`src/rtl/ace_ccu_snoop_scheduler.sv`:
```
// Snoop issue scheduler: round-robin arbitration of per-group snoop requests onto the
// single interconnect input, blocking any request whose line is already in flight.
module ace_ccu_snoop_scheduler #(
    parameter int unsigned NoReq          = 4,
    parameter int unsigned CmAddrWidth    = 8,
    parameter int unsigned MaxOutstanding = 4,
    parameter int unsigned SlotWidth      = (MaxOutstanding > 1) ? $clog2(MaxOutstanding) : 1,
    parameter int unsigned IdxWidth       = $clog2(NoReq)
) (
    input  logic                         clk_i,
    input  logic                         rst_i,
    input  logic [NoReq-1:0]             req_valid_i,
    input  logic [NoReq*CmAddrWidth-1:0] req_addr_i,
    output logic [NoReq-1:0]             req_ready_o,
    input  logic                         stall_i,
    output logic                         snp_valid_o,
    output logic [IdxWidth-1:0]          snp_req_idx_o,
    output logic [CmAddrWidth-1:0]       snp_addr_o,
    output logic [SlotWidth-1:0]         snp_slot_o,
    input  logic                         snp_ready_i,
    input  logic                         done_valid_i,
    input  logic [SlotWidth-1:0]         done_slot_i,
    output logic [SlotWidth:0]           busy_cnt_o
);

    typedef enum logic {EMPTY, FULL} state_e;

    state_e                   state_q, state_d;
    logic [MaxOutstanding-1:0] slot_busy_q;
    logic [CmAddrWidth-1:0]   slot_addr_q [MaxOutstanding];
    logic [IdxWidth-1:0]      ptr_q;
    logic [IdxWidth-1:0]      req_idx_q;
    logic [CmAddrWidth-1:0]   addr_q;
    logic [SlotWidth-1:0]     slot_q;
    logic [SlotWidth:0]       busy_q;

    logic [NoReq-1:0]         eligible;
    logic [IdxWidth-1:0]      winner;
    logic [IdxWidth-1:0]      cand;
    logic                     found_winner;
    logic [SlotWidth-1:0]     free_slot;
    logic                     found_free;
    logic [CmAddrWidth-1:0]   sel_addr;
    logic                     load;
    logic                     done_hit;

    // A slot being freed this cycle still blocks its line until the edge.
    for (genvar i = 0; i < NoReq; i++) begin : g_elig
        logic [MaxOutstanding-1:0] hit;
        for (genvar s = 0; s < MaxOutstanding; s++) begin : g_slot
            assign hit[s] = slot_busy_q[s] &&
                            (slot_addr_q[s] == req_addr_i[i*CmAddrWidth +: CmAddrWidth]);
        end
        assign eligible[i] = req_valid_i[i] && !(|hit);
    end

    always_comb begin
        winner       = '0;
        cand         = '0;
        found_winner = 1'b0;
        for (int unsigned k = 0; k < NoReq; k++) begin
            cand = IdxWidth'((32'(ptr_q) + k) % NoReq);
            if (!found_winner && eligible[cand]) begin
                winner       = cand;
                found_winner = 1'b1;
            end
        end
    end

    always_comb begin
        free_slot  = '0;
        found_free = 1'b0;
        for (int unsigned s = 0; s < MaxOutstanding; s++) begin
            if (!found_free && !slot_busy_q[SlotWidth'(s)]) begin
                free_slot  = SlotWidth'(s);
                found_free = 1'b1;
            end
        end
    end

    assign sel_addr = req_addr_i[32'(winner)*CmAddrWidth +: CmAddrWidth];
    assign load     = !stall_i && found_free && found_winner &&
                      ((state_q == EMPTY) || snp_ready_i);
    assign done_hit = done_valid_i && (32'(done_slot_i) < MaxOutstanding) &&
                      slot_busy_q[done_slot_i];

    always_comb begin
        req_ready_o = '0;
        if (load) begin
            req_ready_o[winner] = 1'b1;
        end
    end

    always_comb begin
        state_d = state_q;
        case (state_q)
            EMPTY:   if (load) state_d = FULL;
            FULL:    if (snp_ready_i && !load) state_d = EMPTY;
            default: state_d = EMPTY;
        endcase
    end

    always_ff @(posedge clk_i or posedge rst_i) begin
        if (rst_i) begin
            state_q     <= EMPTY;
            slot_busy_q <= '0;
            slot_addr_q <= '{default: '0};
            ptr_q       <= '0;
            req_idx_q   <= '0;
            addr_q      <= '0;
            slot_q      <= '0;
            busy_q      <= '0;
        end else begin
            state_q <= state_d;
            if (done_hit) begin
                slot_busy_q[done_slot_i] <= 1'b0;
            end
            // Allocation uses the pre-edge free vector, so it never collides with done.
            if (load) begin
                slot_busy_q[free_slot] <= 1'b1;
                slot_addr_q[free_slot] <= sel_addr;
                req_idx_q              <= winner;
                addr_q                 <= sel_addr;
                slot_q                 <= free_slot;
                ptr_q                  <= (32'(winner) == NoReq - 1) ? '0 : winner + 1'b1;
            end
            case ({load, done_hit})
                2'b10:   busy_q <= busy_q + 1'b1;
                2'b01:   busy_q <= busy_q - 1'b1;
                default: busy_q <= busy_q;
            endcase
        end
    end

    assign snp_valid_o   = (state_q == FULL);
    assign snp_req_idx_o = req_idx_q;
    assign snp_addr_o    = addr_q;
    assign snp_slot_o    = slot_q;
    assign busy_cnt_o    = busy_q;

    for (genvar i = 0; i < NoReq; i++) begin : g_req_stable
        a_req_stable: assert property (@(posedge clk_i) disable iff (rst_i)
            (req_valid_i[i] && !req_ready_o[i]) |=>
            (req_valid_i[i] && $stable(req_addr_i[i*CmAddrWidth +: CmAddrWidth])));
    end

    a_done_range: assert property (@(posedge clk_i) disable iff (rst_i)
        done_valid_i |-> (32'(done_slot_i) < MaxOutstanding));

    a_done_busy: assert property (@(posedge clk_i) disable iff (rst_i)
        done_valid_i |-> slot_busy_q[done_slot_i]);

endmodule

```
`config.mk`:
```
export PLATFORM = ihp-sg13g2
export DESIGN_NAME = ace_ccu_snoop_scheduler
export DESIGN_NICKNAME = d
export VERILOG_FILES = /design/src/rtl/ace_ccu_snoop_scheduler.sv
export SDC_FILE = /design/constraint.sdc
export NUM_CORES = 1
export LEC_CHECK = 0
export ABC_CLOCK_PERIOD_IN_PS = 3500
export BUFFER_PORTS_ARGS = -buffer_cell sg13g2_buf_4
export CORE_UTILIZATION = 35
export DETAILED_ROUTE_END_ITERATION = 8
export GPL_TIMING_DRIVEN = 0
export HOLD_SLACK_MARGIN = 0.15
export SKIP_CTS_REPAIR_TIMING = 1
export SYNTH_ARGS = -nofsm -noshare
export SYNTH_HDL_FRONTEND = slang
export SYNTH_SLANG_ARGS = --single-unit
```
`constraint.sdc`:
```
create_clock -name clk_i -period 3.5 [get_ports clk_i]
set_input_delay 0 -clock clk_i [delete_from_list [all_inputs] [get_ports clk_i]]
set_output_delay 0 -clock clk_i [all_outputs]
set_load 0.005 [all_outputs]
```
== Yosys cells after proc, flatten, opt, wreduce, memory -nomap -nowiden ==
Cells that the tools add are included.
Cells by class
  add/sub/neg operators: 6
  order comparisons: 12
  eq/ne operators: 19
  shift operators: 1
  mux-type cells: 42
  bitwise logic cells: 5
  reduce and logical (&&, ||, !) cells: 55
Operators with widths (count)
  == test 8 bit: 16
  logical AND 1 bit: 35
  bitwise mux 32 bit: 1
  indexed part select 32 x 6 -> 8 bit: 1
  < comparator 2 x 3 -> 1 bit, second input constant: 7
  2-to-1 mux 1 bit: 19
  demux 8 bit (select 2 bit): 1
  OR reduction 4 bit: 4
  logical NOT 1 bit: 14
  2-to-1 mux 2 bit: 7
  2-to-1 mux 4 bit: 3
  binary-select mux 1 bit (select 2 bit): 5
  2-to-1 mux 8 bit: 1
  demux 1 bit (select 2 bit): 3
  >= comparator 2 x 1 -> 1 bit, second input constant: 3
  one-hot mux 3 bit (2 select lines): 1
  adder 2 x 1 -> 2 bit, second input constant: 2
  adder 2 bit, second input constant: 2
  bitwise AND 4 bit: 1
  == test 2 bit, second input constant: 2
  inverter 4 bit: 1
  bitwise OR 4 bit: 1
  adder 3 x 1 -> 3 bit, second input constant: 1
  >= comparator 3 bit, second input constant: 1
  8 further kinds: 8
Word-level totals
  register bits after elaboration: 54
  input port bits: 43
  output and inout bits: 20
  word-level logic and storage cells: 151

== Logic depth before layout (Yosys ltp) ==
Gate-level depths: netlist of the first run.
  depth after elaboration: 23
  mapped depth: 12
  depth with buffers taken out: 9

== Worst setup path before layout of the first run ==
Ideal clock, no wire load.
  kind: flip-flop to flip-flop
  start: register slot_addr_q[14] in the netlist's numbering
  end: register addr_q[5] (netlist: snp_addr_o[5])
  arrival time: 1508 ps
  data required time: 3362 ps
  path slack: 1854 ps
  stages on the path, launching flop included: 13
  path buffers: 3
  cells stage by stage: dfrbpq_1 > buf_8 > xor2_1 > nor4_1 > nand4_1 > and3_2 > nand3_1 > nand3_1 > a22oi_1 > buf_2 > buf_4 > mux2_1 > a221oi_1
Between the ends
  word-level cells in the longest chain between the ends: 19
Ends and longest elaborated chain
  start: declaration: line 30  | logic [CmAddrWidth-1:0] slot_addr_q [MaxOutstanding];
  start signal: indexed assignment: line 121  | slot_addr_q[free_slot] <= sel_addr;
  branches (longest 19 deep; another with == test 8 bit)
  end signal: assignment: line 123  | addr_q <= sel_addr;
  end: declaration: line 33  | logic [CmAddrWidth-1:0] addr_q;
Several ways; the timed one is not identified. The select of a mux whose other input is x is not followed.
A chain may end at the register's enable or synchronous reset.

== Final worst setup path of the first run ==
  start: register slot_addr_q[31] in the netlist's numbering
  end: output req_ready_o[0]
Between the ends
  word-level cells in the longest chain between the ends: 22
Ends and longest elaborated chain
  == test 8 bit: line 52  | (slot_addr_q[s] == req_addr_i[i*CmAddrWidth +: CmAddrWidth]);
  logical AND 1 bit: line 51  | assign hit[s] = slot_busy_q[s] &&
  OR reduction 4 bit: line 54  | assign eligible[i] = req_valid_i[i] && !(|hit);
  logical NOT 1 bit: line 54
  logical AND 1 bit: line 54
  binary-select mux 1 bit (select 2 bit): line 63  | if (!found_winner && eligible[cand]) begin
  2-to-1 mux 1 bit (implied by the code): line 63
  2-to-1 mux 1 bit: line 63
  [... 6 more ...]
  logical NOT 1 bit: line 63
  logical AND 1 bit: line 63
  2-to-1 mux 2 bit: line 63
  < comparator 2 x 3 -> 1 bit (implied by the code) or >= comparator 2 x 1 -> 1 bit (tied branches): line 90  | req_ready_o[winner] = 1'b1;
  logical AND 1 bit (implied by the code): line 90
  2-to-1 mux 1 bit (implied by the code): line 90
  demux 1 bit (select 2 bit): line 90
  2-to-1 mux 4 bit (*): line 89  | if (load) begin
  end: declaration: line 14  | output logic [NoReq-1:0] req_ready_o,
Every way passes the cells marked *; elsewhere a longest branch is shown, timed or not. The select of a mux whose other input is x is not followed.

==> results of run 1 <==
[metrics by stage]
stage               instance area [um^2]  worst slack, ns
floorplan                           8960             1.85
global placement                    9400             1.53
detailed placement                  9560             1.22
CTS                                 9780             1.07
global route                        9910            0.831
finish                              9910             1.11
[worst min-delay path by stage]
stage | from | end | slack, ns | cells past startpoint
after floorplan | snp_ready_i | snp_valid_o | 0.13 | 3
after global placement | snp_ready_i | snp_valid_o | 0.21 | 4
after detailed placement | snp_ready_i | snp_valid_o | 0.22 | 4
after CTS | snp_ready_i | snp_valid_o | 0.03 | 4
after global routing | req_addr_i[17] | slot_addr_q[17] | 0.19 | 4
final | req_addr_i[17] | slot_addr_q[9] | 0.19 | 4
[layer usage]
layer	up-vias	wire [um]	GRT usage, %
Metal2	1898	10700	18.2
Metal5	-	9	0
Metal3	155	9730	11.9
Metal1	1964	-	-
Metal4	2	1020	0.335
[critical path, stage by stage, from the launching register on]
cell and delay (ns):
sg13g2_dfrbpq_1 0.18, sg13g2_buf_8 0.09, sg13g2_xor2_1 0.14, sg13g2_nor4_2 0.07
sg13g2_and4_1 0.11, sg13g2_nor3_2 0.12, sg13g2_a22oi_1 0.13, sg13g2_a221oi_1 0.30
sg13g2_buf_4 0.20, sg13g2_buf_1 0.17, sg13g2_and2_1 0.12, sg13g2_buf_2 0.09
sg13g2_buf_1 0.21, sg13g2_nor2b_1 0.16, sg13g2_buf_4 0.12
[sequential cells by signal (all words and copies together) (netlist names)]
signal / count
snp_slot_o: 2
snp_req_idx_o: 2
ptr_q: 2
snp_addr_o: 8
busy_cnt_o: 3
slot_busy_q: 4
slot_addr_q: 32
snp_valid_o: 1
[cells in the final DEF (no fill, tap or decap), types with 3 or more instances in the layout]
cell type | netlist | routed
sg13g2_dfrbpq_1 | 54 | 54
sg13g2_xor2_1 | 89 | 89
sg13g2_nor3_1 | 13 | 13
sg13g2_buf_1 | 0 | 22
sg13g2_and2_1 | 13 | 13
sg13g2_nor2b_2 | 3 | 3
sg13g2_nor2b_1 | 5 | 5
sg13g2_a21oi_1 | 3 | 3
sg13g2_nor2_1 | 44 | 44
sg13g2_buf_8 | 49 | 58
sg13g2_nand2b_1 | 4 | 4
sg13g2_xnor2_1 | 44 | 44
sg13g2_a22oi_1 | 5 | 5
sg13g2_nor4_1 | 13 | 13
sg13g2_nand3_1 | 9 | 9
sg13g2_nor4_2 | 4 | 4
sg13g2_inv_1 | 39 | 41
sg13g2_a221oi_1 | 43 | 43
sg13g2_a21o_1 | 3 | 3
sg13g2_buf_2 | 14 | 14
sg13g2_nand2_1 | 7 | 7
sg13g2_mux2_1 | 16 | 16
sg13g2_o21ai_1 | 4 | 4
sg13g2_buf_4 | 24 | 54
sg13g2_dlygate4sd3_1 | 0 | 8
sg13g2_and4_1 | 3 | 3
sg13g2_and2_2 | 3 | 3
sg13g2_nand4_1 | 15 | 15
[cells by family after synthesis]
| family | after synthesis |
|---|---|
| AND/OR/NAND/NOR | 145 |
| XOR/XNOR | 133 |
| buffers and inverters | 126 |
| AO/OA/AOI/OAI | 58 |
| flip-flops | 54 |
| multiplexers | 19 |
[layout make-up]
type                    instances  area, um^2  area share [%]
flip-flops and latches         54        2650            26.7
multi-input cells             355        4480            45.2
repair buffers                 60         726            7.32
inverters                      39         212            2.14
plain buffers                  87        1630            16.5
clock inverters                 2        10.9           0.110
clock buffers                   9         212            2.14
[power breakdown]
group	total, W	internal [W]	switching [W]
clock	0.000346	0.000191	0.000155
sequential	0.00133	0.00122	0.000109
combinational	0.00180	0.000966	0.000831
==> impl_metrics.sql, run 1 <==
INSERT INTO impl_metrics (metric_group, metric, value, unit) VALUES
('clock_network', 'cts_made_buffers', '9', ''),
('place', 'routabilityCongestion', '0.492', ''),
('logic_synthesis', 'synth.net_count', '578', ''),
('timing', 'final-max-slew-violation-count', '0', ''),
('global_route', 'overflow', '0', ''),
('critical_path', 'reg2reg_launch_point', 'slot_addr_q[31]', ''),
('timing', 'worst_clock_skew', '0.00412', 'ns'),
('timing', 'finalCritPeriodShare', '68.2', '%'),
('run_status', 'outcome', 'complete, no violations', ''),
('logic_synthesis', 'synth_area_leaders', 'sg13g2_dfrbpq_1 30%, sg13g2_xor2_1 14%, sg13g2_buf_8 13%', ''),
('drt', 'drc', '0', ''),
('floorplan', 'die-area', '38000', 'um^2'),
('timing', 'achievable-frequency', '419', 'MHz'),
('logic_synthesis', 'yosysTopAreaCellShare', '29.5', '%'),
('global_route', 'grt_max_degree', '9', ''),
('pwr', 'design_power_total', '0.00348', 'W'),
('clock_network', 'clock_tree.htree_level_count', '3', ''),
('logic_synthesis', 'postSynthCellCount', '535', ''),
('cells_and_area', 'number_of_antenna_diodes', '0', ''),
('floorplan', 'core_region_area', '24700', 'um^2'),
('clock_network', 'root_buffer', 'sg13g2_buf_8', ''),
('floorplan', 'io_pins', '63', ''),
('logic_synthesis', 'largest_family_of_logic_cells_by_synthesized_area', 'XOR/XNOR gates', ''),
('global_route', 'global_route_wire_length_before_repair', '31.7', 'mm'),
('logic_synthesis', 'ys_top_cells_by_count', '89 x sg13g2_xor2_1, 54 x sg13g2_dfrbpq_1, 49 x sg13g2_buf_8', ''),
('critical_path', 'setup.worst_path.start_class', 'register', ''),
('drt', 'route.detailed.vias_per_inst', '6.63', ''),
('critical_path', 'reg2reg_slack', '1.22', 'ns'),
('critical_path', 'cp_launch_point', 'slot_addr_q[31]', ''),
('clock_network', 'numClockSinks', '54', ''),
('floorplan', 'rows', '41', ''),
('clock_network', 'tritoncts', 'done', ''),
('cells_and_area', 'share_of_post_route_cells_with_drive_strength_above_1', '23.4', '%'),
('pwr', 'ir_worst_vdd', '7230', 'uV'),
('logic_synthesis', 'yosysWarnings', '1', ''),
('logic_synthesis', 'multiplexer_share_of_the_synthesized_area', '4.11', '%'),
('drt', 'dr.first_iter.drc_count', '293', ''),
('cells_and_area', 'fillCellCount', '1517', ''),
('clock_network', 'path_clk_slew', '0.03', 'ns'),
('floorplan', 'tapcell.inserted', '0', ''),
('logic_synthesis', 'synth_compound_gate_area_share', '8.70', '%'),
('worst_hold_path', 'hold_path_class', 'in -> reg', ''),
('logic_synthesis', 'ys_ff_latch', '54', ''),
('timing', 'fanout_violations', '0', ''),
('critical_path', 'worst_r2r_path_depth', '14', ''),
('drt', 'routedWlPerCell', '35.3', 'um'),
('critical_path', 'crit_path_max_fanout', '8', ''),
('pwr', 'power.static_leakage', '1000', 'nW'),
('logic_synthesis', 'syn_avg_cell_area', '16.8', 'um^2'),
('drt', 'drt_first_pass_iters', '4', ''),
('timing', 'final_period_minus_worst_setup_slack', '2.39', 'ns'),
('critical_path', 'crit_path_end_kind', 'output port', ''),
('cells_and_area', 'layoutNonFillerInstCount', '606', ''),
('critical_path', 'worst-endpoint-arrival', '2.39', 'ns'),
('logic_synthesis', 'synthSimpleGateAreaFrac', '15.6', '%'),
('logic_synthesis', 'synthXorXnorAreaFrac', '21.5', '%'),
('cells_and_area', 'postLayoutCoreUtil', '40.1', '%'),
('logic_synthesis', 'main_synth_ff_type', 'sg13g2_dfrbpq_1', ''),
('place', 'io_buffers', '30', ''),
('clock_network', 'clock_path_buffers', '2', ''),
('global_route', 'number_of_global_route_vias_before_repair', '4101', ''),
('timing', 'setup-violations-final', '0', ''),
('clock_network', 'clock_latency_late_sink', '0.18', 'ns'),
('place', 'place.detailed.instances', '587', ''),
('floorplan', 'fp.dieW', '195', 'um'),
('logic_synthesis', 'synth_largest_area_cell', 'sg13g2_dfrbpq_1', ''),
('floorplan', 'initial_core_util', '36.3', '%'),
('critical_path', 'worstReg2RegEnd', 'slot_addr_q[23]', ''),
('place', 'dp.final_hpwl', '17.4', 'mm'),
('timing', 'rsz0062_at_grt', 'no', ''),
('global_route', 'grt.total_usage', '7.43', '%');
Power figures use the tool's default switching activity.
==> inputs of run 2 (changes only) <==
Settings changed: ABC_CLOCK_PERIOD_IN_PS 3500 to 2200.
Clock period 3.5 ns to 2.2 ns, I/O delays scaled along.
==> impl_metrics.sql, run 2 (synthesis gave the netlist of run 1 again) <==
INSERT INTO impl_metrics (metric_group, metric, value, unit) VALUES
('run_status', 'outcome', 'complete, no violations', ''),
('drt', 'drc', '0', ''),
('floorplan', 'tapcell.inserted', '0', ''),
('clock_network', 'clock_path_buffers', '2', ''),
('pwr', 'power_density', '555', 'nW/um^2'),
('clock_network', 'numClockSinks', '54', ''),
('pwr', 'power.share.sequential', '38.0', '%'),
('cells_and_area', 'max_flop_register', 'slot_addr_q', ''),
('job', 'cap_viol_max_count', '0', ''),
('global_route', 'grt_antenna_before_repair', '0', ''),
('cells_and_area', 'share_of_post_route_cells_with_drive_strength_above_1', '26.9', '%'),
('timing', 'max_slew.worst_pin.slew', '0.239', 'ns'),
('worst_hold_path', 'holdCritStartpoint', 'req_addr_i[21]', ''),
('clock_network', 'path_clk_slew', '0.03', 'ns'),
('critical_path', 'reg2reg_launch_point', 'slot_addr_q[0]', ''),
('cells_and_area', 'most-common-layout-cells', '89 x sg13g2_xor2_1, 59 x sg13g2_buf_8, 57 x sg13g2_buf_4, 54 x sg13g2_dfrbpq_1', ''),
('clock_network', 'cts_made_buffers', '9', ''),
('drt', 'routedWlPerCell', '35.2', 'um'),
('timing', 'finalCritPeriodShare', '95.3', '%'),
('place', 'dp.final_hpwl', '17.4', 'mm'),
('global_route', 'global_route_wire_length_before_repair', '31.7', 'mm'),
('drt', 'routed_wl', '21.5', 'mm'),
('drt', 'route.detailed.vias_per_inst', '6.66', ''),
('floorplan', 'core_region_area', '24700', 'um^2'),
('drt', 'drt_first_pass_iters', '4', ''),
('clock_network', 'clock_tree.htree_level_count', '3', ''),
('pwr', 'cellInternalPower', '0.00382', 'W'),
('floorplan', 'initial_core_util', '36.3', '%'),
('timing', 'fanout_violations', '0', ''),
('pwr', 'p_switching', '0.00175', 'W'),
('timing', 'setup-violations-final', '0', ''),
('timing', 'rsz0062_at_grt', 'yes', ''),
('place', 'io_buffers', '30', ''),
('critical_path', 'reg2reg_slack', '0.10', 'ns'),
('critical_path', 'setup.worst_path.start_class', 'register', ''),
('floorplan', 'io_pins', '63', ''),
('pwr', 'power.static_leakage', '997', 'nW'),
('global_route', 'grt_max_degree', '9', ''),
('critical_path', 'crit_path_max_fanout', '8', ''),
('cells_and_area', 'finalInstanceArea', '10000', 'um^2'),
('worst_hold_path', 'whs_endpoint', 'slot_addr_q[13]', ''),
('timing', 'post-route-worst-setup-slack', '0.103', 'ns'),
('critical_path', 'worst-endpoint-arrival', '2.13', 'ns'),
('clock_network', 'root_buffer', 'sg13g2_buf_8', ''),
('worst_hold_path', 'min_delay_path_depth', '4', ''),
('floorplan', 'die-area', '38000', 'um^2'),
('worst_hold_path', 'hold_path_class', 'in -> reg', ''),
('cells_and_area', 'design.final.nets', '653', ''),
('floorplan', 'fp.dieW', '195', 'um'),
('critical_path', 'worstReg2RegEnd', 'slot_addr_q[10]', ''),
('pwr', 'ir_worst_vdd', '15500', 'uV'),
('timing', 'slew_hr', '90.5', '%'),
('floorplan', 'die_h', '195', 'um'),
('timing', 'final_period_minus_worst_setup_slack', '2.10', 'ns'),
('clock_network', 'clock_latency_late_sink', '0.18', 'ns'),
('critical_path', 'crit_path_end_kind', 'register', ''),
('timing', 'achievable-frequency', '477', 'MHz'),
('cells_and_area', 'final_common_cell', 'sg13g2_xor2_1', ''),
('cells_and_area', 'syn_to_final_growth', '12.0', '%'),
('pwr', 'power.switching_fraction', '31.4', '%'),
('drt', 'route.vias.total', '4061', ''),
('place', 'routabilityCongestion', '0.492', ''),
('timing', 'final-max-slew-violation-count', '0', ''),
('cells_and_area', 'largest_register_ffs', '32', ''),
('place', 'pre_cts_ws', '-0.0809', 'ns'),
('timing', 'worst_clock_skew', '0.00402', 'ns'),
('cells_and_area', 'number_of_antenna_diodes', '0', ''),
('global_route', 'grt.total_usage', '7.43', '%'),
('pwr', 'combinationalPowerShare', '52.1', '%'),
('drt', 'dr.first_iter.drc_count', '287', ''),
('critical_path', 'criticalPathCategory', 'reg -> reg', ''),
('drt', 'antenna_violating_nets_post_route', '0', ''),
('place', 'place_area', '9560', 'um^2'),
('critical_path', 'worst_r2r_path_depth', '13', ''),
('clock_network', 'tritoncts', 'done', ''),
('critical_path', 'cp_data_required_time', '2.23', 'ns'),
('global_route', 'number_of_global_route_vias_before_repair', '4101', ''),
('global_route', 'overflow', '0', ''),
('pwr', 'clock_power_share', '9.9', '%'),
('floorplan', 'rows', '41', ''),
('timing', 'finalHoldViolations', '0', '');
==> run 2: changes by cell type in the layout (fill, tap and decap cells not counted), sizes merged <==
cell,delta
buf,+4
==> run 2: metrics by stage <==
stage / setup TNS (ns) / utilization, % / total power (W) / instances / hold WS, ns
after global routing: -0.00512 / 40.7 / 0.00584 / 610 / 0.192
after detailed placement: -0.866 / 38.7 / 0.00495 / 587 / 0.223
after CTS: -1.80 / 39.6 / 0.00551 / 598 / 0.0281
after global placement: 0 / 38.1 / 0.00487 / 565 / 0.213
final: 0 / 40.7 / 0.00557 / 610 / 0.174
after floorplan: 0 / - / 0.00418 / 535 / 0.128
==> run 2: worst max path at each step <==
stage	slack (ns)	endpoint	start
CTS	-0.23	req_ready_o[0]	slot_addr_q[31]
finish	0.10	slot_addr_q[10]	slot_addr_q[0]
detailed placement	-0.08	slot_addr_q[16]	slot_addr_q[31]
floorplan	0.55	snp_addr_o[5]	slot_addr_q[14]
global route	-0.005	slot_addr_q[10]	slot_addr_q[0]
global placement	0.23	slot_addr_q[28]	slot_addr_q[7]
==> run 2: worst max-delay path, cell delays in order, from the launching register on <==
cell             delay [ns]
sg13g2_dfrbpq_1        0.18
sg13g2_buf_8           0.09
sg13g2_xor2_1          0.12
sg13g2_nor4_2          0.15
sg13g2_nand4_1         0.19
sg13g2_and2_1          0.15
sg13g2_nand3_1         0.05
sg13g2_nand3_1         0.09
sg13g2_a22oi_1         0.09
sg13g2_buf_2           0.13
sg13g2_buf_4           0.11
sg13g2_buf_2           0.17
sg13g2_mux2_2          0.26
sg13g2_a221oi_1        0.15
==> run 2: cell type report <==
class	instances	area [um^2]
timing repair buffer	64	807
sequential	54	2650
fill	1511	14700
clock inverter	2	10.9
inverter	39	212
clock buffer	9	212
buffer	87	1630
multi-input combinational	355	4520
==> run 2: layer usage <==
| metal | up-vias | GRT usage, % | wire length [um] | share of wire, % |
|---|---|---|---|---|
| Metal1 | 1973 | - | - | - |
| Metal2 | 1921 | 18.2 | 10400 | 48 |
| Metal3 | 165 | 11.9 | 9750 | 45 |
| Metal4 | 2 | 0.335 | 1350 | 6.3 |
| Metal5 | - | 0 | 9 | 0.042 |
==> run 2: power groups by stage <==
stage                     logic (W)  registers (W)  clock network [W]
after global routing        0.00311        0.00215           0.000584
final                       0.00290        0.00212           0.000549
after floorplan             0.00208        0.00210                  0
after global placement      0.00275        0.00212                  0
after detailed placement    0.00282        0.00213                  0
after CTS                   0.00283        0.00212           0.000555
